Note: the PDK is modified. The flow below ran on ASAP7 with modified .lib files, in which the cells' delays, pin capacitances and power were randomly rescaled. The results are therefore not those of the original ASAP7. The other PDK files (.lef, .gds, wire RC) are unchanged.

[src/rtl/slu_pkg.sv]
// Shared opcodes, widths and FSM state encoding for the bit-serial logic unit.
package slu_pkg;

   localparam int OP_W = 3;

   localparam logic [OP_W-1:0] OP_AND  = 3'd0;
   localparam logic [OP_W-1:0] OP_OR   = 3'd1;
   localparam logic [OP_W-1:0] OP_NOT  = 3'd2;
   localparam logic [OP_W-1:0] OP_XOR  = 3'd3;
   localparam logic [OP_W-1:0] OP_NAND = 3'd4;
   localparam logic [OP_W-1:0] OP_NOR  = 3'd5;

   typedef enum logic [1:0] {
      S_IDLE,
      S_RUN,
      S_DONE
   } state_t;

   // Codes 6 and 7 are reserved and flagged as errors.
   function automatic logic op_legal(input logic [OP_W-1:0] op);
      return op <= OP_NOR;
   endfunction

endpackage

[src/rtl/bit_serial_logic_unit_if.sv]
// Operand/result handshake bundle between the datapath and the bit-serial logic unit.
interface bit_serial_logic_unit_if #(parameter int WIDTH = 8);
   import slu_pkg::*;

   logic             in_valid;
   logic             in_ready;
   logic [OP_W-1:0]  op;
   logic [WIDTH-1:0] a;
   logic [WIDTH-1:0] b;
   logic             out_valid;
   logic             out_ready;
   logic [WIDTH-1:0] result;
   logic             err;
   logic             busy;
   logic             parity;

   modport master (
      output in_valid, op, a, b, out_ready,
      input  in_ready, out_valid, result, err, busy, parity
   );

   modport slave (
      input  in_valid, op, a, b, out_ready,
      output in_ready, out_valid, result, err, busy, parity
   );

endinterface

[src/rtl/bit_serial_logic_unit_cell.sv]
// Two-input gate primitives and the one-bit logic cell that selects among them by opcode.
module and_gate (input logic a, input logic b, output logic y);
   assign y = a & b;
endmodule

module or_gate (input logic a, input logic b, output logic y);
   assign y = a | b;
endmodule

module not_gate (input logic a, output logic y);
   assign y = ~a;
endmodule

module xor_gate (input logic a, input logic b, output logic y);
   assign y = a ^ b;
endmodule

module nand_gate (input logic a, input logic b, output logic y);
   assign y = ~(a & b);
endmodule

module nor_gate (input logic a, input logic b, output logic y);
   assign y = ~(a | b);
endmodule

module bit_logic_cell
   import slu_pkg::*;
(
   input  logic [OP_W-1:0] op,
   input  logic            a,
   input  logic            b,
   output logic            y
);

   logic and_y, or_y, not_y, xor_y, nand_y, nor_y;

   and_gate  u_and  (.a(a), .b(b), .y(and_y));
   or_gate   u_or   (.a(a), .b(b), .y(or_y));
   not_gate  u_not  (.a(a),         .y(not_y));
   xor_gate  u_xor  (.a(a), .b(b), .y(xor_y));
   nand_gate u_nand (.a(a), .b(b), .y(nand_y));
   nor_gate  u_nor  (.a(a), .b(b), .y(nor_y));

   // Reserved opcodes produce a zero bit so an illegal op can never leak data.
   always_comb begin
      y = 1'b0;
      case (op)
         OP_AND:  y = and_y;
         OP_OR:   y = or_y;
         OP_NOT:  y = not_y;
         OP_XOR:  y = xor_y;
         OP_NAND: y = nand_y;
         OP_NOR:  y = nor_y;
         default: y = 1'b0;
      endcase
   end

endmodule

[src/rtl/bit_serial_logic_unit.sv]
// Bit-serial logic unit: one result bit per clock, LSB first, through a single bit_logic_cell.
// Optional macro SLU_PARITY_EN adds a running parity register for the result.
module bit_serial_logic_unit
   import slu_pkg::*;
#(
   parameter int WIDTH = 8
) (
   input  logic clk,
   input  logic rst_n,
   bit_serial_logic_unit_if.slave bus
);

   localparam int CW = (WIDTH > 1) ? $clog2(WIDTH) : 1;

   state_t           state;
   logic [CW-1:0]    cnt;
   logic [WIDTH-1:0] a_sh;
   logic [WIDTH-1:0] b_sh;
   logic [OP_W-1:0]  op_q;
   logic [WIDTH-1:0] res_q;
   logic             err_q;
   logic             out_valid_q;
   logic             cell_bit;
`ifdef SLU_PARITY_EN
   logic             parity_q;
`endif

   bit_logic_cell u_cell (
      .op (op_q),
      .a  (a_sh[0]),
      .b  (b_sh[0]),
      .y  (cell_bit)
   );

   // Operands shift right so the current bit is always at index 0; the result
   // fills from the MSB so it lands bit-aligned after WIDTH shifts. An illegal
   // op parks in DONE for one cycle before out_valid rises.
   always_ff @(posedge clk or negedge rst_n) begin
      if (!rst_n) begin
         state       <= S_IDLE;
         cnt         <= '0;
         a_sh        <= '0;
         b_sh        <= '0;
         op_q        <= '0;
         res_q       <= '0;
         err_q       <= 1'b0;
         out_valid_q <= 1'b0;
`ifdef SLU_PARITY_EN
         parity_q    <= 1'b0;
`endif
      end else begin
         case (state)
            S_IDLE: begin
               if (bus.in_valid) begin
                  a_sh  <= bus.a;
                  b_sh  <= bus.b;
                  op_q  <= bus.op;
                  cnt   <= '0;
                  res_q <= '0;
                  err_q <= !op_legal(bus.op);
`ifdef SLU_PARITY_EN
                  parity_q <= 1'b0;
`endif
                  state <= op_legal(bus.op) ? S_RUN : S_DONE;
               end
            end
            S_RUN: begin
               a_sh  <= a_sh >> 1;
               b_sh  <= b_sh >> 1;
               res_q <= {cell_bit, res_q[WIDTH-1:1]};
`ifdef SLU_PARITY_EN
               parity_q <= parity_q ^ cell_bit;
`endif
               if (cnt == CW'(WIDTH - 1)) begin
                  state       <= S_DONE;
                  out_valid_q <= 1'b1;
               end else begin
                  cnt <= cnt + 1'b1;
               end
            end
            S_DONE: begin
               if (!out_valid_q) begin
                  out_valid_q <= 1'b1;
               end else if (bus.out_ready) begin
                  out_valid_q <= 1'b0;
                  state       <= S_IDLE;
               end
            end
            default: state <= S_IDLE;
         endcase
      end
   end

   assign bus.in_ready  = (state == S_IDLE);
   assign bus.busy      = (state != S_IDLE);
   assign bus.out_valid = out_valid_q;
   assign bus.result    = res_q;
   assign bus.err       = err_q;
`ifdef SLU_PARITY_EN
   assign bus.parity    = parity_q;
`else
   assign bus.parity    = 1'b0;
`endif

endmodule

[src/flat_wrapper.sv]
// flat-port wrapper written by rule: the top's interface ports become plain ports
module bit_serial_logic_unit_flat import slu_pkg::*;
#(
   parameter int WIDTH = 8
)
  (clk, rst_n, bus_in_valid, bus_op, bus_a, bus_b, bus_out_ready, bus_in_ready, bus_out_valid, bus_result, bus_err, bus_busy, bus_parity);
  bit_serial_logic_unit_if #(.WIDTH(WIDTH)) bus_i ();
  input  logic clk;
  input  logic rst_n;
  input wire logic [$bits(bus_i.in_valid)-1:0] bus_in_valid;
  input wire logic [$bits(bus_i.op)-1:0] bus_op;
  input wire logic [$bits(bus_i.a)-1:0] bus_a;
  input wire logic [$bits(bus_i.b)-1:0] bus_b;
  input wire logic [$bits(bus_i.out_ready)-1:0] bus_out_ready;
  output wire logic [$bits(bus_i.in_ready)-1:0] bus_in_ready;
  output wire logic [$bits(bus_i.out_valid)-1:0] bus_out_valid;
  output wire logic [$bits(bus_i.result)-1:0] bus_result;
  output wire logic [$bits(bus_i.err)-1:0] bus_err;
  output wire logic [$bits(bus_i.busy)-1:0] bus_busy;
  output wire logic [$bits(bus_i.parity)-1:0] bus_parity;
  assign bus_i.in_valid = bus_in_valid;
  assign bus_i.op = bus_op;
  assign bus_i.a = bus_a;
  assign bus_i.b = bus_b;
  assign bus_i.out_ready = bus_out_ready;
  assign bus_in_ready = bus_i.in_ready;
  assign bus_out_valid = bus_i.out_valid;
  assign bus_result = bus_i.result;
  assign bus_err = bus_i.err;
  assign bus_busy = bus_i.busy;
  assign bus_parity = bus_i.parity;
  bit_serial_logic_unit #(.WIDTH(WIDTH)) u_core (.clk(clk), .rst_n(rst_n), .bus(bus_i));
endmodule
[config.mk]
export PLATFORM = asap7
export DESIGN_NAME = bit_serial_logic_unit_flat
export DESIGN_NICKNAME = d
export VERILOG_FILES = /design/src/rtl/slu_pkg.sv /design/src/rtl/bit_serial_logic_unit_if.sv /design/src/rtl/bit_serial_logic_unit_cell.sv /design/src/rtl/bit_serial_logic_unit.sv /design/src/flat_wrapper.sv
export SDC_FILE = /design/constraint.sdc
export NUM_CORES = 1
export LEC_CHECK = 0
export BC_NLDM_LIB_FILES = /design/modified/asap7sc7p5t_AO_RVT_FF_nldm_211120.lib /design/modified/asap7sc7p5t_INVBUF_RVT_FF_nldm_220122.lib /design/modified/asap7sc7p5t_OA_RVT_FF_nldm_211120.lib /design/modified/asap7sc7p5t_SIMPLE_RVT_FF_nldm_211120.lib /design/modified/asap7sc7p5t_SEQ_RVT_FF_nldm_220123.lib
export BUFFER_PORTS_ARGS = -buffer_cell BUFx2_ASAP7_75t_R
export CORE_ASPECT_RATIO = 2
export CORE_MARGIN = 3
export CORE_UTILIZATION = 35
export CORNER = BC
export DETAILED_ROUTE_END_ITERATION = 10
export PLACE_DENSITY = 0.63
export SLEW_MARGIN = 20
export SYNTH_ARGS = -nofsm -noshare
export SYNTH_HDL_FRONTEND = slang
export SYNTH_SLANG_ARGS = --single-unit
export TNS_END_PERCENT = 10
[constraint.sdc]
# times in ps, capacitances in fF
create_clock -name clk -period 190 [get_ports clk]
set_clock_uncertainty 15 [all_clocks]
set_input_delay 28.5 -clock clk [delete_from_list [all_inputs] [get_ports clk]]
set_output_delay 28.5 -clock clk [all_outputs]
set_load 2 [all_outputs]
[asap7_excerpts/config.mk]
# From asap7/config.mk (excerpt)
# A value set with ?= is a default, which the design's own settings replace.
export DONT_USE_CELLS          = *x1p*_ASAP7* *xp*_ASAP7*
export DONT_USE_CELLS          += SDF* ICG*
export IO_PLACER_H             ?= M4
export IO_PLACER_V             ?= M5
export MIN_ROUTING_LAYER       ?= M2
export MIN_CLK_ROUTING_LAYER   ?= M4
export MAX_ROUTING_LAYER       ?= M7
[asap7_excerpts/tech.lef]
# From asap7/lef/asap7_tech_1x_201209.lef (excerpt)
LAYER M2
  TYPE ROUTING ;
  DIRECTION HORIZONTAL ;
  WIDTH 0.018 ;
  PITCH 0.045 0.036 ;
END M2
LAYER M3
  TYPE ROUTING ;
  DIRECTION VERTICAL ;
  PITCH 0.036 ;
  WIDTH 0.018 ;
END M3
LAYER M4
  TYPE ROUTING ;
  DIRECTION HORIZONTAL ;
  PITCH 0.048 ;
  WIDTH 0.024 ;
END M4
LAYER M5
  TYPE ROUTING ;
  DIRECTION VERTICAL ;
  PITCH 0.048 ;
  WIDTH 0.024 ;
END M5
LAYER M6
  TYPE ROUTING ;
  DIRECTION HORIZONTAL ;
  PITCH 0.064 ;
  WIDTH 0.032 ;
END M6
LAYER M7
  TYPE ROUTING ;
  DIRECTION VERTICAL ;
  PITCH 0.064 ;
  WIDTH 0.032 ;
  TYPE ROUTING ;
  DIRECTION VERTICAL ;
END M7
# From asap7/lef/asap7sc7p5t_28_R_1x_220121a.lef (excerpt)
SITE asap7sc7p5t
  CLASS CORE ;
  SIZE 0.054 BY 0.270 ;
END asap7sc7p5t
[asap7_excerpts/setRC.tcl]
# From asap7/setRC.tcl (excerpt)
# Resistance in kohm and capacitance in fF, per um of wire. Final timing uses extracted values instead.
set_layer_rc -layer M2 -resistance 4.62311E-02 -capacitance 1.84542E-01
set_layer_rc -layer M3 -resistance 3.63251E-02 -capacitance 1.53955E-01
set_layer_rc -layer M4 -resistance 2.03083E-02 -capacitance 1.89434E-01
set_layer_rc -layer M5 -resistance 1.93005E-02 -capacitance 1.71593E-01
set_layer_rc -layer M6 -resistance 1.18619E-02 -capacitance 1.76146E-01
set_layer_rc -layer M7 -resistance 1.25311E-02 -capacitance 1.47030E-01
set_wire_rc -signal -resistance 3.23151E-02 -capacitance 1.73323E-01
set_wire_rc -clock -resistance 5.13971E-02 -capacitance 1.44549E-01
[asap7_excerpts/modified/cells.lib]
/* modified .lib: these are not the original PDK's values */
/* Excerpt of the modified library that the flow read. It holds, for a selection of cell families,
   the type with the most total area after synthesis (run 1). It also covers part of the worst setup
   path after layout (run 1). Some of that path's arcs have their delay table, with only the index
   points near the path's slews and loads. Further tables are examples, with their first few index
   points only. All files have the units and conditions of the first. Other cells, attributes and
   tables are omitted. */
/* /design/modified/asap7sc7p5t_AO_RVT_FF_nldm_211120.lib (modified) */
library (asap7sc7p5t_AO_RVT_FF_nldm_211120) {
  delay_model : table_lookup;
  capacitive_load_unit (1,ff);
  leakage_power_unit : "1pW";
  time_unit : "1ps";
  voltage_unit : "1V";
  nom_voltage : 0.77;
  lu_table_template (delay_template_7x7_x1) {
    variable_1 : input_net_transition;
    variable_2 : total_output_net_capacitance;
  }
  power_lut_template (power_template_7x7_x1) {
    variable_1 : input_transition_time;
    variable_2 : total_output_net_capacitance;
  }
  cell (AOI21x1_ASAP7_75t_R) {
    area : 0.11664;
    leakage_power () {
      value : 60.5944;
    }
    pin (Y) {
      direction : output;
      function : "(!A1 * !B) + (!A2 * !B)";
      timing () {
        related_pin : "A1";
        timing_sense : negative_unate;
        timing_type : combinational;
        cell_rise (delay_template_7x7_x1) {
          index_1 ("5, 10, 20");
          index_2 ("0.36, 0.72");
          values ( \
            "4.65515, 5.46341", \
            "5.38851, 6.28705", \
            "6.39187, 7.4265" \
          );
        }
      }
      internal_power () {
        related_pin : "B";
        when : "(!A1 * !A2)";
        rise_power (power_template_7x7_x1) {
          index_1 ("5, 10");
          index_2 ("0.36, 0.72");
          values ( \
            "0.334544, 0.339469", \
            "0.328914, 0.331647" \
          );
        }
      }
    }
    pin (A1) {
      direction : input;
      capacitance : 1.35137;
    }
    pin (A2) {
      direction : input;
      capacitance : 1.18785;
    }
    pin (B) {
      direction : input;
      capacitance : 1.35337;
    }
  }
}
/* /design/modified/asap7sc7p5t_INVBUF_RVT_FF_nldm_220122.lib (modified) */
library (asap7sc7p5t_INVBUF_RVT_FF_nldm_211120) {
  lu_table_template (delay_template_7x7_x1) {
    variable_1 : input_net_transition;
    variable_2 : total_output_net_capacitance;
  }
  cell (BUFx12f_ASAP7_75t_R) {
    area : 0.26244;
    leakage_power () {
      value : 349.646;
    }
    pin (Y) {
      direction : output;
      function : "A";
    }
    pin (A) {
      direction : input;
      capacitance : 3.07007;
    }
  }
  cell (BUFx6f_ASAP7_75t_R) {
    area : 0.1458;
    pin (Y) {
      direction : output;
      function : "A";
      timing () {
        related_pin : "A";
        timing_sense : positive_unate;
        timing_type : combinational;
        cell_fall (delay_template_7x7_x1) {
          index_1 ("10, 20, 40");
          index_2 ("11.52, 23.04, 46.08");
          values ( \
            "15.0832, 19.2075, 27.0648", \
            "17.6758, 21.7977, 29.6759", \
            "21.6121, 25.823, 33.7287" \
          );
        }
      }
    }
    pin (A) {
      direction : input;
      capacitance : 1.57313;
    }
  }
  cell (INVx1_ASAP7_75t_R) {
    area : 0.04374;
    leakage_power () {
      value : 18.5912;
    }
    pin (Y) {
      direction : output;
      function : "!A";
    }
    pin (A) {
      direction : input;
      capacitance : 0.895668;
    }
  }
  cell (INVx2_ASAP7_75t_R) {
    area : 0.05832;
    pin (Y) {
      direction : output;
      function : "!A";
      timing () {
        related_pin : "A";
        timing_sense : negative_unate;
        timing_type : combinational;
        cell_fall (delay_template_7x7_x1) {
          index_1 ("5, 10, 20");
          index_2 ("1.44, 2.88, 5.76");
          values ( \
            "4.38477, 6.08033, 9.39732", \
            "5.47712, 7.54625, 10.9335", \
            "6.88728, 9.64874, 13.868" \
          );
        }
      }
    }
    pin (A) {
      direction : input;
      capacitance : 1.72979;
    }
  }
}
/* /design/modified/asap7sc7p5t_OA_RVT_FF_nldm_211120.lib (modified) */
library (asap7sc7p5t_OA_RVT_FF_nldm_211120) {
  lu_table_template (delay_template_7x7_x1) {
    variable_1 : input_net_transition;
    variable_2 : total_output_net_capacitance;
  }
  power_lut_template (power_template_7x7_x1) {
    variable_1 : input_transition_time;
    variable_2 : total_output_net_capacitance;
  }
  cell (OA211x2_ASAP7_75t_R) {
    area : 0.11664;
    leakage_power () {
      value : 88.9947;
    }
    pin (Y) {
      direction : output;
      function : "(A1 * B * C) + (A2 * B * C)";
      timing () {
        related_pin : "A1";
        timing_sense : positive_unate;
        timing_type : combinational;
        cell_rise (delay_template_7x7_x1) {
          index_1 ("5, 10");
          index_2 ("1.44, 2.88, 5.76");
          values ( \
            "16.8423, 19.3518, 23.4966", \
            "18.0775, 20.5037, 24.6684" \
          );
        }
      }
      internal_power () {
        related_pin : "C";
        when : "(!A1 * A2 * B)";
        rise_power (power_template_7x7_x1) {
          index_1 ("5, 10, 20");
          index_2 ("1.44, 2.88");
          values ( \
            "0.372481, 0.382219", \
            "0.369027, 0.378435", \
            "0.36474, 0.372688" \
          );
        }
      }
    }
    pin (A1) {
      direction : input;
      capacitance : 0.595283;
    }
    pin (A2) {
      direction : input;
      capacitance : 0.627461;
    }
    pin (B) {
      direction : input;
      capacitance : 0.480719;
    }
    pin (C) {
      direction : input;
      capacitance : 0.491987;
    }
  }
}
/* /design/modified/asap7sc7p5t_SIMPLE_RVT_FF_nldm_211120.lib (modified) */
library (asap7sc7p5t_SIMPLE_RVT_FF_nldm_250407) {
  lu_table_template (delay_template_7x7) {
    variable_1 : input_net_transition;
    variable_2 : total_output_net_capacitance;
  }
  cell (AND3x1_ASAP7_75t_R) {
    area : 0.08748;
    cell_leakage_power : 48.3617;
    leakage_power () {
      value : 48.3617;
    }
    pin (Y) {
      direction : output;
      function : "(A * B * C)";
      timing () {
        related_pin : "A";
        timing_sense : positive_unate;
        timing_type : combinational;
        cell_rise (delay_template_7x7) {
          index_1 ("5, 10, 20");
          index_2 ("0.72, 1.44, 2.88");
          values ( \
            "11.8655, 13.7939, 17.0868", \
            "12.8114, 14.7291, 18.0169", \
            "14.6865, 16.6143, 19.9124" \
          );
        }
      }
    }
    pin (A) {
      direction : input;
      capacitance : 0.947317;
    }
    pin (B) {
      direction : input;
      capacitance : 0.888048;
    }
    pin (C) {
      direction : input;
      capacitance : 0.935855;
    }
  }
  cell (MAJx2_ASAP7_75t_R) {
    area : 0.13122;
    cell_leakage_power : 58.2485;
    leakage_power () {
      value : 58.2485;
    }
    pin (Y) {
      direction : output;
      function : "(A * B) + (A * C) + (B * C)";
      timing () {
        related_pin : "A";
        timing_sense : positive_unate;
        timing_type : combinational;
        cell_rise (delay_template_7x7) {
          index_1 ("5, 10");
          index_2 ("1.44, 2.88, 5.76");
          values ( \
            "14.5688, 16.8228, 20.6788", \
            "15.835, 18.0856, 21.9321" \
          );
        }
      }
    }
    pin (A) {
      direction : input;
      capacitance : 0.798708;
    }
    pin (B) {
      direction : input;
      capacitance : 1.51335;
    }
    pin (C) {
      direction : input;
      capacitance : 1.30324;
    }
  }
  cell (NAND2x1_ASAP7_75t_R) {
    area : 0.08748;
    cell_leakage_power : 53.3066;
    leakage_power () {
      value : 53.3066;
    }
    pin (Y) {
      direction : output;
      function : "(!A) + (!B)";
    }
    pin (A) {
      direction : input;
      capacitance : 1.43504;
    }
    pin (B) {
      direction : input;
      capacitance : 1.43713;
    }
  }
  cell (NAND2x2_ASAP7_75t_R) {
    area : 0.1458;
    pin (Y) {
      direction : output;
      function : "(!A) + (!B)";
      timing () {
        related_pin : "B";
        timing_sense : negative_unate;
        timing_type : combinational;
        cell_rise (delay_template_7x7) {
          index_1 ("10, 20, 40, 80");
          index_2 ("1.44, 2.88");
          values ( \
            "8.39835, 10.6444", \
            "10.7805, 13.7427", \
            "14.2789, 18.1292", \
            "19.5109, 24.5902" \
          );
        }
      }
    }
    pin (A) {
      direction : input;
      capacitance : 2.79179;
    }
    pin (B) {
      direction : input;
      capacitance : 2.95494;
    }
  }
  cell (NOR2x1_ASAP7_75t_R) {
    area : 0.08748;
    cell_leakage_power : 22.9365;
    leakage_power () {
      value : 22.9365;
    }
    pin (Y) {
      direction : output;
      function : "(!A * !B)";
      timing () {
        related_pin : "A";
        timing_sense : negative_unate;
        timing_type : combinational;
        cell_rise (delay_template_7x7) {
          index_1 ("5, 10, 20");
          index_2 ("0.72, 1.44");
          values ( \
            "6.17799, 7.89804", \
            "7.28769, 9.06264", \
            "8.71734, 10.8336" \
          );
        }
      }
    }
    pin (A) {
      direction : input;
      capacitance : 1.14391;
    }
    pin (B) {
      direction : input;
      capacitance : 1.1594;
    }
  }
  cell (OR3x1_ASAP7_75t_R) {
    area : 0.08748;
    cell_leakage_power : 37.8595;
    leakage_power () {
      value : 37.8595;
    }
    pin (Y) {
      direction : output;
      function : "(A) + (B) + (C)";
      timing () {
        related_pin : "A";
        timing_sense : positive_unate;
        timing_type : combinational;
        cell_rise (delay_template_7x7) {
          index_1 ("5, 10");
          index_2 ("0.72, 1.44");
          values ( \
            "8.88712, 10.7388", \
            "10.1391, 11.9931" \
          );
        }
      }
    }
    pin (A) {
      direction : input;
      capacitance : 0.660232;
    }
    pin (B) {
      direction : input;
      capacitance : 0.619319;
    }
    pin (C) {
      direction : input;
      capacitance : 0.652731;
    }
  }
  cell (TIEHIx1_ASAP7_75t_R) {
    area : 0.04374;
    cell_leakage_power : 0.752416;
    leakage_power () {
      value : 0.752416;
    }
    pin (H) {
      direction : output;
      function : "1";
    }
  }
  cell (XOR2x2_ASAP7_75t_R) {
    area : 0.16038;
    cell_leakage_power : 69.3968;
    leakage_power () {
      value : 69.3968;
    }
    pin (Y) {
      direction : output;
      function : "(A * !B) + (!A * B)";
      timing () {
        related_pin : "A";
        timing_sense : non_unate;
        timing_type : combinational;
        cell_rise (delay_template_7x7) {
          index_1 ("5, 10, 20");
          index_2 ("1.44, 2.88");
          values ( \
            "16.4296, 18.2684", \
            "17.4733, 19.315", \
            "19.2883, 21.1315" \
          );
        }
      }
    }
    pin (A) {
      direction : input;
      capacitance : 1.15516;
    }
    pin (B) {
      direction : input;
      capacitance : 1.25482;
    }
  }
}
/* /design/modified/asap7sc7p5t_SEQ_RVT_FF_nldm_220123.lib (modified) */
library (asap7sc7p5t_SEQ_RVT_FF_nldm_220123) {
  lu_table_template (delay_template_7x7) {
    variable_1 : input_net_transition;
    variable_2 : total_output_net_capacitance;
  }
  power_lut_template (passive_power_template_7x1) {
    variable_1 : input_transition_time;
  }
  cell (DFFASRHQNx1_ASAP7_75t_R) {
    area : 0.37908;
    leakage_power () {
      value : 93.4288;
    }
    pin (QN) {
      direction : output;
      function : "IQN";
      timing () {
        related_pin : "CLK";
        timing_sense : non_unate;
        timing_type : rising_edge;
        cell_fall (delay_template_7x7) {
          index_1 ("10, 20");
          index_2 ("1.44, 2.88");
          values ( \
            "37.7801, 43.465", \
            "40.2965, 45.9892" \
          );
        }
      }
    }
    pin (CLK) {
      direction : input;
      capacitance : 0.69435;
      internal_power () {
        when : "(!D * !RESETN * !SETN * !QN)";
        rise_power (passive_power_template_7x1) {
          index_1 ("5, 10, 20");
          values ( \
            "0.51513, 0.507676, 0.500457" \
          );
        }
      }
    }
    pin (D) {
      direction : input;
      capacitance : 0.860332;
    }
    pin (RESETN) {
      direction : input;
      capacitance : 1.10801;
    }
    pin (SETN) {
      direction : input;
      capacitance : 1.60695;
    }
    ff (IQN,IQNN) {
      clear : "!SETN";
      clocked_on : "CLK";
      next_state : "!D";
      preset : "!RESETN";
    }
  }
}
The following results are with the modified .lib, not the original.
# ---- Cells and area after synthesis (run 1), for the excerpt's cell types
# lib_cell count total_area_um2
set synth_cell_usage {}
lappend synth_cell_usage {DFFASRHQNx1 34 12.889}
lappend synth_cell_usage {AOI21x1 17 1.983}
lappend synth_cell_usage {OA211x2 15 1.750}
lappend synth_cell_usage {INVx1 30 1.312}
lappend synth_cell_usage {OR3x1 13 1.137}
lappend synth_cell_usage {NAND2x1 7 0.612}
lappend synth_cell_usage {BUFx12f 2 0.525}
lappend synth_cell_usage {NOR2x1 6 0.525}
lappend synth_cell_usage {AND3x1 5 0.437}
lappend synth_cell_usage {BUFx6f 2 0.292}
lappend synth_cell_usage {XOR2x2 1 0.160}
lappend synth_cell_usage {MAJx2 1 0.131}
lappend synth_cell_usage {INVx2 1 0.058}
lappend synth_cell_usage {TIEHIx1 1 0.044}
lappend synth_cell_usage {{other types (14)} 40 4.053}
lappend synth_cell_usage {{all cells} 175 25.909}

# ---- Worst setup path after layout (run 1), arc by arc
# Extracted parasitics: loads include the wires, and delays are computed at the effective capacitance, not at the whole load.
dict set report layout_path_start {
  path_kind {reg2out}
  launch_clock_arrival_ps 35.8
}
# lib_cell pins edges wire_delay_in_ps input_slew_ps load_fF cell_delay_ps
set layout_path_arcs {}
lappend layout_path_arcs {DFFASRHQNx1 {CLK to QN} {rise to fall} 0.0 15.3 1.58 39.7}
lappend layout_path_arcs {BUFx6f {A to Y} {fall to fall} 0.1 17.9 24.03 17.7}
lappend layout_path_arcs {NAND2x2 {B to Y} {fall to rise} 7.2 31.4 2.61 15.5}
lappend layout_path_arcs {INVx2 {A to Y} {rise to fall} 0.3 17.6 2.10 7.7}
lappend layout_path_arcs {BUFx2 {A to Y} {fall to fall} 0.1 9.5 2.35 13.7}
dict set report layout_path_end {
  t_arrival_ps 137.9
  t_required_ps 146.5
  setup_slack_ps 8.6
}

The following results are with the modified .lib, not the original.
==> impl_metrics.toml, run 1 <==
[outcome]
run_status = "finished clean"

[setup_path]
worst-r2r-cell-count = 6
worst_setup_slack_for_register_to_register_paths_ps = 22
timing_worst_setup_path_type = "reg2out"
timing.critical_path.required_ps = 147
start_kind = "flip-flop"
max_fanout_on_critical_path = 18
startpoint_of_the_most_critical_register_to_register_path = "u_core.state[0]"
setup.worst_path.end_class = "output pin"
arrival_ps = 138
crit-reg2reg-capture = "u_core.a_sh[7]"

[detailed_routing]
routed_wirelength_um = 586
drt_first_pass_iters = 2
drt_first_iter_violations = 61
drc_errors = 0
m3_routed_wl_um = 293
routedWlPerCell_um = 1.64
wl_m2_um = 200
post_drt_via_cell_ratio = 5.43
routed-via-count = 1943
m4_wirelength_um = 45
antenna_violating_nets_post_route = 0

[global_route]
grt_remaining_overflow = 0
groute.usage.overall = 0.0333
grt_start_max_net_pins = 35
first_global_vias = 1868
grt_first_pass_wirelength_um = 934

[timing]
setup_viol_count_final = 0
rsz0062_at_grt = "no"
worst-slew-pin-transition_ps = 134
finalSetupTns_ps = 0
final_period_minus_worst_setup_slack_ps = 181
fin_crit_sh = 0.955
hold_viol_final = 0
timing.final.ws_setup_ps = 8.58
timing_max_transition_violations_final = 0
timing.max_slew.rel_slack = 0.582
max_clock_freq_ghz = 5.51

[placement]
portBuffers = 34
pre_cts_slack_ps = 33.8
gpl.final_weighted_congestion = 0.487
post-dp-hpwl_um = 447

[power_and_ir_drop]
power_leakage_nw = 9.32
power.share.switching = 0.348
pwr-share-clk = 0.114
power.ir.vdd_worst_uv = 7740
p_switching_uw = 641
overall_power_after_layout_mw = 1.84
portion_of_total_power_attributed_to_sequential_cells = 0.416
power.internal_mw = 1.20
comb_power_share = 0.470
pwr_density_cell_nw_per_um2 = 54000

[finish]
final.fill_count = 429
layout_overhead_on_the_synthesized_area_pct = 31.8
post_route_cells_drive_above_1_share = 0.378
num-nets-final = 293
antenna-diode-count = 0

[hold_path]
whs_path_depth = 4
worst_hold_path_type = "in2reg"
hold_critical_path_endpoint = "u_core.a_sh[5]"
hp-start = "bus_a[5]"

[logic_synthesis]
synth.top_cells.by_area = "DFFASRHQNx1_ASAP7_75t_R, AOI21x1_ASAP7_75t_R, OA211x2_ASAP7_75t_R, AO32x1_ASAP7_75t_R, INVx1_ASAP7_75t_R"
synth_top_flop_cell = "DFFASRHQNx1_ASAP7_75t_R"
synth-warning-count = 1
syn_area_sq_um = 25.9
async_flop_share = 1.00
synth_seq_cells = 34
postSynthCellCount = 175
yosysTopAreaCell = "DFFASRHQNx1_ASAP7_75t_R"
yosysTopAreaCellShare = 0.497
ys_types = 28
syn_avg_cell_area_sq_um = 0.148
synth_sequential_area_ratio = 0.497

[clocking]
clock_path_buffers = 2
cts_root_buffer = "BUFx4_ASAP7_75t_R"
cts.reportedPaths.clkPinSlew_ps = 15
tritoncts_num_sinks = 34
numCtsBuffers = 5
ctsHtreeMaxLevel = 2
cts_tree = "done"
clkLatencyLatePin_ps = 36

[die]
coreArea_sq_um = 71.9
die_area_sq_um = 220
start_util = 0.361
placement_rows = 44
die_h_um = 18.2
num_io_pins = 36
chipWidth_um = 12.1

[flow_run]
maxCapViolCount = 0
[worst max-delay path by stage]
stage | from | endpoint | slack (ps) | depth (start not counted)
6_report | u_core.state[1] | bus_in_ready | 9 | 4
4_1_cts | u_core.state[1] | bus_in_ready | 5 | 4
3_3_place_gp | u_core.state[0] | u_core.bus.err | 35 | 4
5_1_grt | u_core.state[1] | bus_in_ready | 4 | 4
2_1_floorplan | u_core.state[0] | u_core.a_sh[0] | 34 | 5
3_5_place_dp | u_core.state[0] | u_core.bus.err | 34 | 4
[state kept, by name, indices dropped and copies added, names as in the netlist]
signal,cells
u_core.bus.result,8
u_core.cnt,3
u_core.a_sh,8
u_core.b_sh,8
u_core.bus.err,1
u_core.state,2
u_core.op_q,3
u_core.bus.out_valid,1
[timing repair]
item | CTS | global route
resized for setup | 0 | 1
endpoints found under the hold margin | 18 | 1
gates cloned | 0 | 0
endpoints found under the setup margin | 1 | 1
hold buffers | 25 | 1
setup buffers | 1 | 0
[cell usage after synthesis (2+ instances only)]
cell                      n
NOR2x1_ASAP7_75t_R        6
AO32x1_ASAP7_75t_R       12
AO21x1_ASAP7_75t_R        6
NAND2x1_ASAP7_75t_R       7
AND3x1_ASAP7_75t_R        5
BUFx3_ASAP7_75t_R         3
BUFx12f_ASAP7_75t_R       2
BUFx2_ASAP7_75t_R         4
OR3x1_ASAP7_75t_R        13
OR3x2_ASAP7_75t_R         2
BUFx6f_ASAP7_75t_R        2
OA21x2_ASAP7_75t_R        3
AND2x2_ASAP7_75t_R        2
DFFASRHQNx1_ASAP7_75t_R  34
AOI21x1_ASAP7_75t_R      17
INVx1_ASAP7_75t_R        30
OA211x2_ASAP7_75t_R      15
AO221x1_ASAP7_75t_R       2
[final cells by class]
class | count | area, sq um | area share
tie cells | 35 | 1.53 | 0.0448
clock buffers | 5 | 0.510 | 0.0149
inverters | 33 | 1.59 | 0.0465
well taps | 88 | 2.57 | 0.0751
multi-input cells | 94 | 9.91 | 0.290
repair buffers | 67 | 5.04 | 0.148
flip-flops and latches | 34 | 12.9 | 0.377
clock inverters | 2 | 0.117 | 0.00341
[critical path, cell delays in order, from the launching register on]
cell                     delay, ps
DFFASRHQNx1_ASAP7_75t_R         40
BUFx6f_ASAP7_75t_R              18
NAND2x2_ASAP7_75t_R             15
INVx2_ASAP7_75t_R                8
BUFx2_ASAP7_75t_R               14
[through the flow]
stage | hold WS [ps] | instances | cell area, sq um | util
detailed placement | 19.1 | 324 | 31.5 | 0.438
floorplan | -1.71 | 208 | 27.4 | -
global placement | 19.0 | 324 | 31.5 | 0.438
global route | 1.10 | 358 | 34.2 | 0.475
CTS | 0.148 | 357 | 34.0 | 0.474
finish | 1.45 | 358 | 34.2 | 0.475
[layer usage]
metal,share of wire,GRT usage,vias up
M1,-,-,753
M2,0.34,0.0603,1078
M3,0.50,0.0690,85
M4,0.077,0.0118,27
M5,0.078,0.0211,0
M6,0,0,0
M7,0,0,-
[logic make-up (layout without fill, tap and decap cells)]
logic type                 count (synthesis)  count (layout)  share of synthesized area
AOI/OAI and AO/OA                         56              56                      0.246
xor gates and xnor gates                   1               1                    0.00619
adders and majority gates                  1               1                    0.00506
buffers and inverters                     45             107                      0.119
DFF                                       34              34                      0.497
other                                      2              35                    0.00338
and+or+nand+nor                           36              36                      0.123
[power by group through the flow]
stage / clock network [mW] / registers [mW] / logic (mW)
global route: 0.223 / 0.774 / 0.904
global placement: 0 / 0.781 / 0.821
finish: 0.210 / 0.767 / 0.866
detailed placement: 0 / 0.782 / 0.827
CTS: 0.214 / 0.768 / 0.866
floorplan: 0 / 0.774 / 0.769
[cells in the final DEF (no fill, tap or decap), drive strengths merged]
| cell type | Yosys | routed |
|---|---|---|
| NOR2 | 6 | 6 |
| AO221 | 2 | 2 |
| AND2 | 2 | 2 |
| MAJ | 1 | 1 |
| XOR2 | 1 | 1 |
| OA211 | 15 | 15 |
| AO32 | 12 | 12 |
| BUF | 12 | 72 |
| AND4 | 1 | 1 |
| AO21 | 6 | 6 |
| OA21 | 3 | 3 |
| AND3 | 5 | 5 |
| OR3 | 15 | 15 |
| AOI21 | 17 | 17 |
| DFFASRHQN | 34 | 34 |
| INV | 33 | 35 |
| NAND2 | 7 | 7 |
| TIELO | 1 | 1 |
| TIEHI | 1 | 34 |
| OAI21 | 1 | 1 |
Power figures use the tool's default switching activity.
==> run 2, diff against run 1 <==
--- a/config.mk
+++ b/config.mk
@@ -11,6 +11,7 @@
 export CORE_MARGIN = 3
 export CORE_UTILIZATION = 35
 export CORNER = BC
+export CTS_BUF_LIST = BUFx8_ASAP7_75t_R BUFx16f_ASAP7_75t_R
 export DETAILED_ROUTE_END_ITERATION = 10
 export PLACE_DENSITY = 0.63
 export SLEW_MARGIN = 20
The following results are with the modified .lib, not the original.
==> run 2 against run 1 <==
  * Power rose by 3.8%
  * Sequential power rose by 0.8%
  * Core utilization fell by 1.6 points
  * The run now ends with negative hold slack unresolved
  * Routed wire length did not move
  * Non-clock buffer count fell by 20
  * Design area fell by 3.3%
==> impl_metrics.toml, run 2 (synthesized netlist as in run 1, its figures left out) <==
[outcome]
violations = "negative hold slack"
run_status = "finished with violations"

[clocking]
cts.reportedPaths.clkPinSlew_ps = 12
postCtsResizedCells = 0
cts_root_buffer = "BUFx8_ASAP7_75t_R"
ctsHtreeMaxLevel = 2
tritoncts_num_sinks = 34
cts_tree = "done"
numCtsBuffers = 5
clock_path_buffers = 2
clkLatencyLatePin_ps = 32

[power_and_ir_drop]
power.ir.vdd_worst_uv = 9340
power.share.switching = 0.335
pwr_density_cell_nw_per_um2 = 57900
portion_of_total_power_attributed_to_sequential_cells = 0.404
p_switching_uw = 640
power_leakage_nw = 8.96
pwr-share-clk = 0.156
comb_power_share = 0.440
power.internal_mw = 1.27

[finish]
final-seq-area_sq_um = 12.9
antenna-diode-count = 0
post_route_cells_drive_above_1_share = 0.324
multi_input_comb_area_sq_um = 9.86
most_frequent_standard_cell_in_the_layout_excluding_fill_and_tap_cells = "BUFx2_ASAP7_75t_R"
layout_overhead_on_the_synthesized_area_pct = 27.5
final.fill_count = 423
layout_common_cells = "BUFx2_ASAP7_75t_R, DFFASRHQNx1_ASAP7_75t_R, TIEHIx1_ASAP7_75t_R"
stdcell_area_sq_um = 33.0
num-nets-final = 273

[setup_path]
path_depth = 4
worst-r2r-cell-count = 5
max_fanout_on_critical_path = 18
max_stage_delay_ps = 38
setup.worst_path.end_class = "output pin"
timing.critical_path.required_ps = 147
timing.critical_path.slowest_stage_cell = "DFFASRHQNx1_ASAP7_75t_R"
start_kind = "flip-flop"
crit_chain = "BUFx6f, NAND2x1, INVx2, BUFx2"
arrival_ps = 137
critical_path_buf_inv_count = 3
timing_worst_setup_path_type = "reg2out"
cp_top_delay_family = "buffers and inverters"

[detailed_routing]
drt_first_pass_iters = 4
routed_wirelength_um = 586
drt_first_iter_violations = 62
m3_routed_wl_um = 299
antenna_violating_nets_post_route = 0
post_drt_via_cell_ratio = 5.53
routedWlPerCell_um = 1.73
m4_wirelength_um = 47
wl_m2_um = 193
drc_errors = 0
routed-via-count = 1869

[timing]
worst-slew-pin-transition_ps = 136
hold_viol_final = 1
final_period_minus_worst_setup_slack_ps = 180
timing.max_slew.rel_slack = 0.575
finalSetupTns_ps = 0
setup_viol_count_final = 0
rsz0062_at_grt = "no"
max_clock_freq_ghz = 5.54
timing_max_transition_violations_final = 0
fin_crit_sh = 0.950
fin_hold_ws_ps = -0.288

[die]
placement_rows = 44
coreArea_sq_um = 71.9
start_util = 0.361
chipWidth_um = 12.1
die_h_um = 18.2
die_area_sq_um = 220
num_io_pins = 36

[placement]
post-dp-hpwl_um = 447
portBuffers = 34
gpl.final_weighted_congestion = 0.487
placedInstanceArea_sq_um = 31.5

[hold_path]
worst_hold_path_type = "in2async"

[global_route]
grt_remaining_overflow = 0
grtUsagem4 = 0.0129
grt_first_pass_wirelength_um = 922
groute.usage.overall = 0.0331
grt.m3_usage = 0.0674
first_global_vias = 1783
grt_start_max_net_pins = 35
grt_most_used_layer = "M3"
grt_use_m2 = 0.0597

[flow_run]
maxCapViolCount = 0
-- run 2: routing by layer --
layer,vias up,part of all wire
M1,713,-
M2,1051,0.33
M3,78,0.51
M4,27,0.080
M5,0,0.078
M6,0,0
M7,-,0
-- run 2: area by class of cell --
type	instances	area share
sequential	34	0.390
tie	35	0.0464
clock buffer	5	0.0265
timing repair buffer	47	0.109
clock inverter	2	0.00353
inverter	33	0.0481
tap	88	0.0777
multi-input combinational	94	0.298
-- run 2: stage by stage --
step / utilization / cells / power [mW] / setup WS, ps / hold slack (ps)
2_1_floorplan: - / 208 / 1.54 / 33.8 / -1.71
3_3_place_gp: 0.438 / 324 / 1.60 / 34.7 / 19.0
3_5_place_dp: 0.438 / 324 / 1.61 / 33.8 / 19.1
4_1_cts: 0.457 / 336 / 1.91 / 1.45 / 0.325
5_1_grt: 0.460 / 338 / 1.97 / 5.11 / 0.914
6_report: 0.460 / 338 / 1.91 / 9.51 / -0.288
-- run 2: timing repair --
| item | in CTS | in global routing |
|---|---|---|
| hold buffers | 5 | 0 |
| setup buffers | 0 | 2 |
| endpoints found under the setup margin | 0 | 1 |
| endpoints found under the hold margin | 5 | 0 |
-- run 2: final timing paths --
path                                 start                    to  slack (ps)
min in group clk              bus_in_valid        u_core.b_sh[7]         0.2
setup / recovery           u_core.state[1]          bus_in_ready          10
max in group asynchronous            rst_n  u_core.bus.result[6]         127
setup reg to reg           u_core.state[0]        u_core.bus.err          27
hold / removal                       rst_n        u_core.b_sh[2]        -0.3
hold reg to reg             u_core.b_sh[5]        u_core.b_sh[5]          19
-- run 2: power groups by stage --
stage / Sequential (mW) / Clock (mW) / Combinational [mW]
2_1_floorplan: 0.774 / 0 / 0.769
3_3_place_gp: 0.781 / 0 / 0.821
3_5_place_dp: 0.782 / 0 / 0.827
4_1_cts: 0.774 / 0.303 / 0.832
5_1_grt: 0.780 / 0.312 / 0.880
6_report: 0.773 / 0.299 / 0.842
-- run 2: worst register-to-register path, stage delays in order, from the launching register on --
cell	delay, ps
DFFASRHQNx1_ASAP7_75t_R	48
BUFx3_ASAP7_75t_R	19
BUFx3_ASAP7_75t_R	11
AND3x1_ASAP7_75t_R	22
NAND2x1_ASAP7_75t_R	19
OA21x2_ASAP7_75t_R	16
==> run 3, diff against run 2 <==
--- a/config.mk
+++ b/config.mk
@@ -17,5 +17,7 @@
 export SLEW_MARGIN = 20
 export SYNTH_ARGS = -nofsm -noshare
 export SYNTH_HDL_FRONTEND = slang
+export SYNTH_HIERARCHICAL = 1
+export SYNTH_MINIMUM_KEEP_SIZE = 0
 export SYNTH_SLANG_ARGS = --single-unit
 export TNS_END_PERCENT = 10
The following results are with the modified .lib, not the original.
==> run 3 against run 2 <==
  * Combinational power grew 20%
  * Sequential power is 2% lower
  * Synthesized cell count is 8.0% higher
  * Design area increased by 5.8%
  * Die area rose by 2.3%
  * Worst hold slack gained 2.8 ps
  * Core utilization up 0.74 points
  * Routed wire length increased by 3.1%
  * Largest power group unchanged
  * The flow now finishes without violations
==> impl_metrics.toml, run 3 <==
[power_and_ir_drop]
pwr_density_cell_nw_per_um2 = 60300
overall_power_after_layout_mw = 2.11
power_leakage_nw = 9.90
power.ir.vdd_worst_uv = 9690

[timing]
hold_viol_final = 0
max_clock_freq_ghz = 5.61
rsz0062_at_grt = "no"
worst-slew-pin-transition_ps = 73.5
fin_hold_ws_ps = 2.49
final_period_minus_worst_setup_slack_ps = 178
fin_crit_sh = 0.938
timing_max_transition_violations_final = 0
setup_viol_count_final = 0
timing.max_slew.rel_slack = 0.770
finalSetupTns_ps = 0

[detailed_routing]
routed-via-count = 1941
drt_first_iter_violations = 34
routed_wirelength_um = 604
antenna_violating_nets_post_route = 0
m3_routed_wl_um = 308
routedWlPerCell_um = 1.67
wl_m2_um = 179
m4_wirelength_um = 67
drc_errors = 0
post_drt_via_cell_ratio = 5.38
drt_first_pass_iters = 3

[placement]
post-dp-hpwl_um = 476
portBuffers = 34
gpl.final_weighted_congestion = 0.475
placed_cells_incl_taps = 343

[hold_path]
worst_hold_path_type = "in2reg"
whs_path_depth = 3

[global_route]
groute.usage.overall = 0.0337
grt_start_max_net_pins = 27
first_global_vias = 1903
grt_first_pass_wirelength_um = 949
grt_remaining_overflow = 0

[logic_synthesis]
async_flop_share = 1.00
syn_avg_cell_area_sq_um = 0.142
synth-warning-count = 40
ys_types = 30
synth.most_common_cell = "INVx1_ASAP7_75t_R"
yosysTopAreaCellShare = 0.479
synth.top_cells.by_area = "DFFASRHQNx1_ASAP7_75t_R, AOI21x1_ASAP7_75t_R, OA211x2_ASAP7_75t_R, INVx1_ASAP7_75t_R, AO32x1_ASAP7_75t_R"
postSynthCellCount = 189
post_synth_most_frequent_cells = "INVx1_ASAP7_75t_R, DFFASRHQNx1_ASAP7_75t_R, AOI21x1_ASAP7_75t_R, OR3x1_ASAP7_75t_R, OA211x2_ASAP7_75t_R"
yosysTopAreaCell = "DFFASRHQNx1_ASAP7_75t_R"
syn_area_sq_um = 26.9
synth_sequential_area_ratio = 0.479
synth_top_flop_cell = "DFFASRHQNx1_ASAP7_75t_R"
synth_seq_cells = 34

[die]
chipWidth_um = 12.2
start_util = 0.360
coreArea_sq_um = 74.8
die_area_sq_um = 224
placement_rows = 45
die_h_um = 18.4
num_io_pins = 36

[finish]
final_core_utilization = 0.467
final.fill_count = 419
num-nets-final = 293
most_frequent_standard_cell_in_the_layout_excluding_fill_and_tap_cells = "BUFx2_ASAP7_75t_R"
antenna-diode-count = 0
layout_overhead_on_the_synthesized_area_pct = 29.8
post_route_cells_drive_above_1_share = 0.347
layout_common_cells = "BUFx2_ASAP7_75t_R, INVx1_ASAP7_75t_R, DFFASRHQNx1_ASAP7_75t_R, TIEHIx1_ASAP7_75t_R"
post_layout_instance_count_excluding_filler_cells = 361

[setup_path]
timing_worst_setup_path_type = "reg2reg"
max_stage_delay_ps = 41
timing.critical_path.slowest_stage_cell = "DFFASRHQNx1_ASAP7_75t_R"
max_fanout_on_critical_path = 6
crit_chain = "INVx1, XOR2x1, AND2x2, AO21x1, AND3x1, OR3x2, AO32x1"
path_depth = 7
setup.worst_path.end_class = "flip-flop"
worst_setup_slack_for_register_to_register_paths_ps = 12
arrival_ps = 191
timing.critical_path.required_ps = 202
worst-r2r-cell-count = 7
critical_path_buf_inv_count = 1
cp_top_delay_family = "flip-flops"
start_kind = "flip-flop"

[clocking]
postCtsResizedCells = 0
cts_root_buffer = "BUFx8_ASAP7_75t_R"
tritoncts_num_sinks = 34
clkLatencyLatePin_ps = 32
numCtsBuffers = 5
clock_path_buffers = 2
ctsHtreeMaxLevel = 2
cts.reportedPaths.clkPinSlew_ps = 11
cts_tree = "done"

[outcome]
run_status = "finished clean"

[flow_run]
maxCapViolCount = 0
[run 3: changes by cell type in the layout (fill, tap and decap cells not counted), sizes merged, moves of 2 or more]
cell / before / now
AO21: 6 / 10
INV: 35 / 42
AO221: 2 / 0
OR3: 15 / 17
BUF: 52 / 59
AND2: 2 / 6
[run 3: report_power, final]
group          internal [mW]  switching, mW  leakage (nW)  total (mW)
registers              0.666         0.0917          1.89       0.757
logic                  0.525          0.489          7.36        1.01
clock network          0.213          0.122         0.640       0.335
[run 3: metrics by stage]
step           instance area, sq um  setup WS [ps]
6_report                       34.9           11.7
5_1_grt                        34.9           6.57
4_1_cts                        34.9           11.0
3_5_place_dp                   33.0           12.9
3_3_place_gp                   33.0           15.6
2_1_floorplan                  28.4           10.4
[run 3: worst reg2reg max path: cells and delay by family, from the launching register on]
kind	cells	stage delay, ps
xor+xnor	1	18
flops	1	41
buf+inv	1	28
simple gates	3	41
compound gates	2	30
[run 3: path summary, 6_finish.rpt]
path	from	end
max	u_core/a_sh[0]	u_core/bus.result[7]
min	bus_op[0]	u_core/op_q[0]
max reg2reg	u_core/a_sh[0]	u_core/bus.result[7]
min reg2reg	u_core/b_sh[6]	u_core/b_sh[6]
max in group asynchronous	rst_n	u_core/b_sh[0]
min in group asynchronous	rst_n	u_core/bus.result[3]
[run 3: cells by family after synthesis]
kind of cell	share of synthesized area
xor+xnor	0.00650
buf+inv	0.119
flops	0.479
simple gates	0.146
other cells	0.00325
compound gates	0.246
[run 3: cell type report]
class                           instances  area (sq um)  share of cell area
Tie cell                               35          1.53              0.0438
Sequential cell                        34          12.9               0.369
Timing Repair Buffer                   53          4.13               0.118
Tap cell                               90          2.62              0.0751
Clock buffer                            6          1.05              0.0301
Multi-Input combinational cell        101          10.7               0.307
Inverter                               40          1.88              0.0538
Clock inverter                          2         0.102             0.00292
[run 3: per-layer routing]
layer / vias up / track usage / share of wire
M1: 761 / - / -
M6: 0 / 0 / 0
M3: 84 / 0.0707 / 0.51
M7: - / 0 / 0
M4: 25 / 0.0205 / 0.11
M2: 1071 / 0.0528 / 0.30
M5: 0 / 0.0212 / 0.081
[run 3: what timing repair did]
item                                    in CTS  in global routing
setup buffers                                1                  0
endpoints found under the setup margin       1                  0
endpoints found under the hold margin       13                  0
hold buffers                                 9                  0
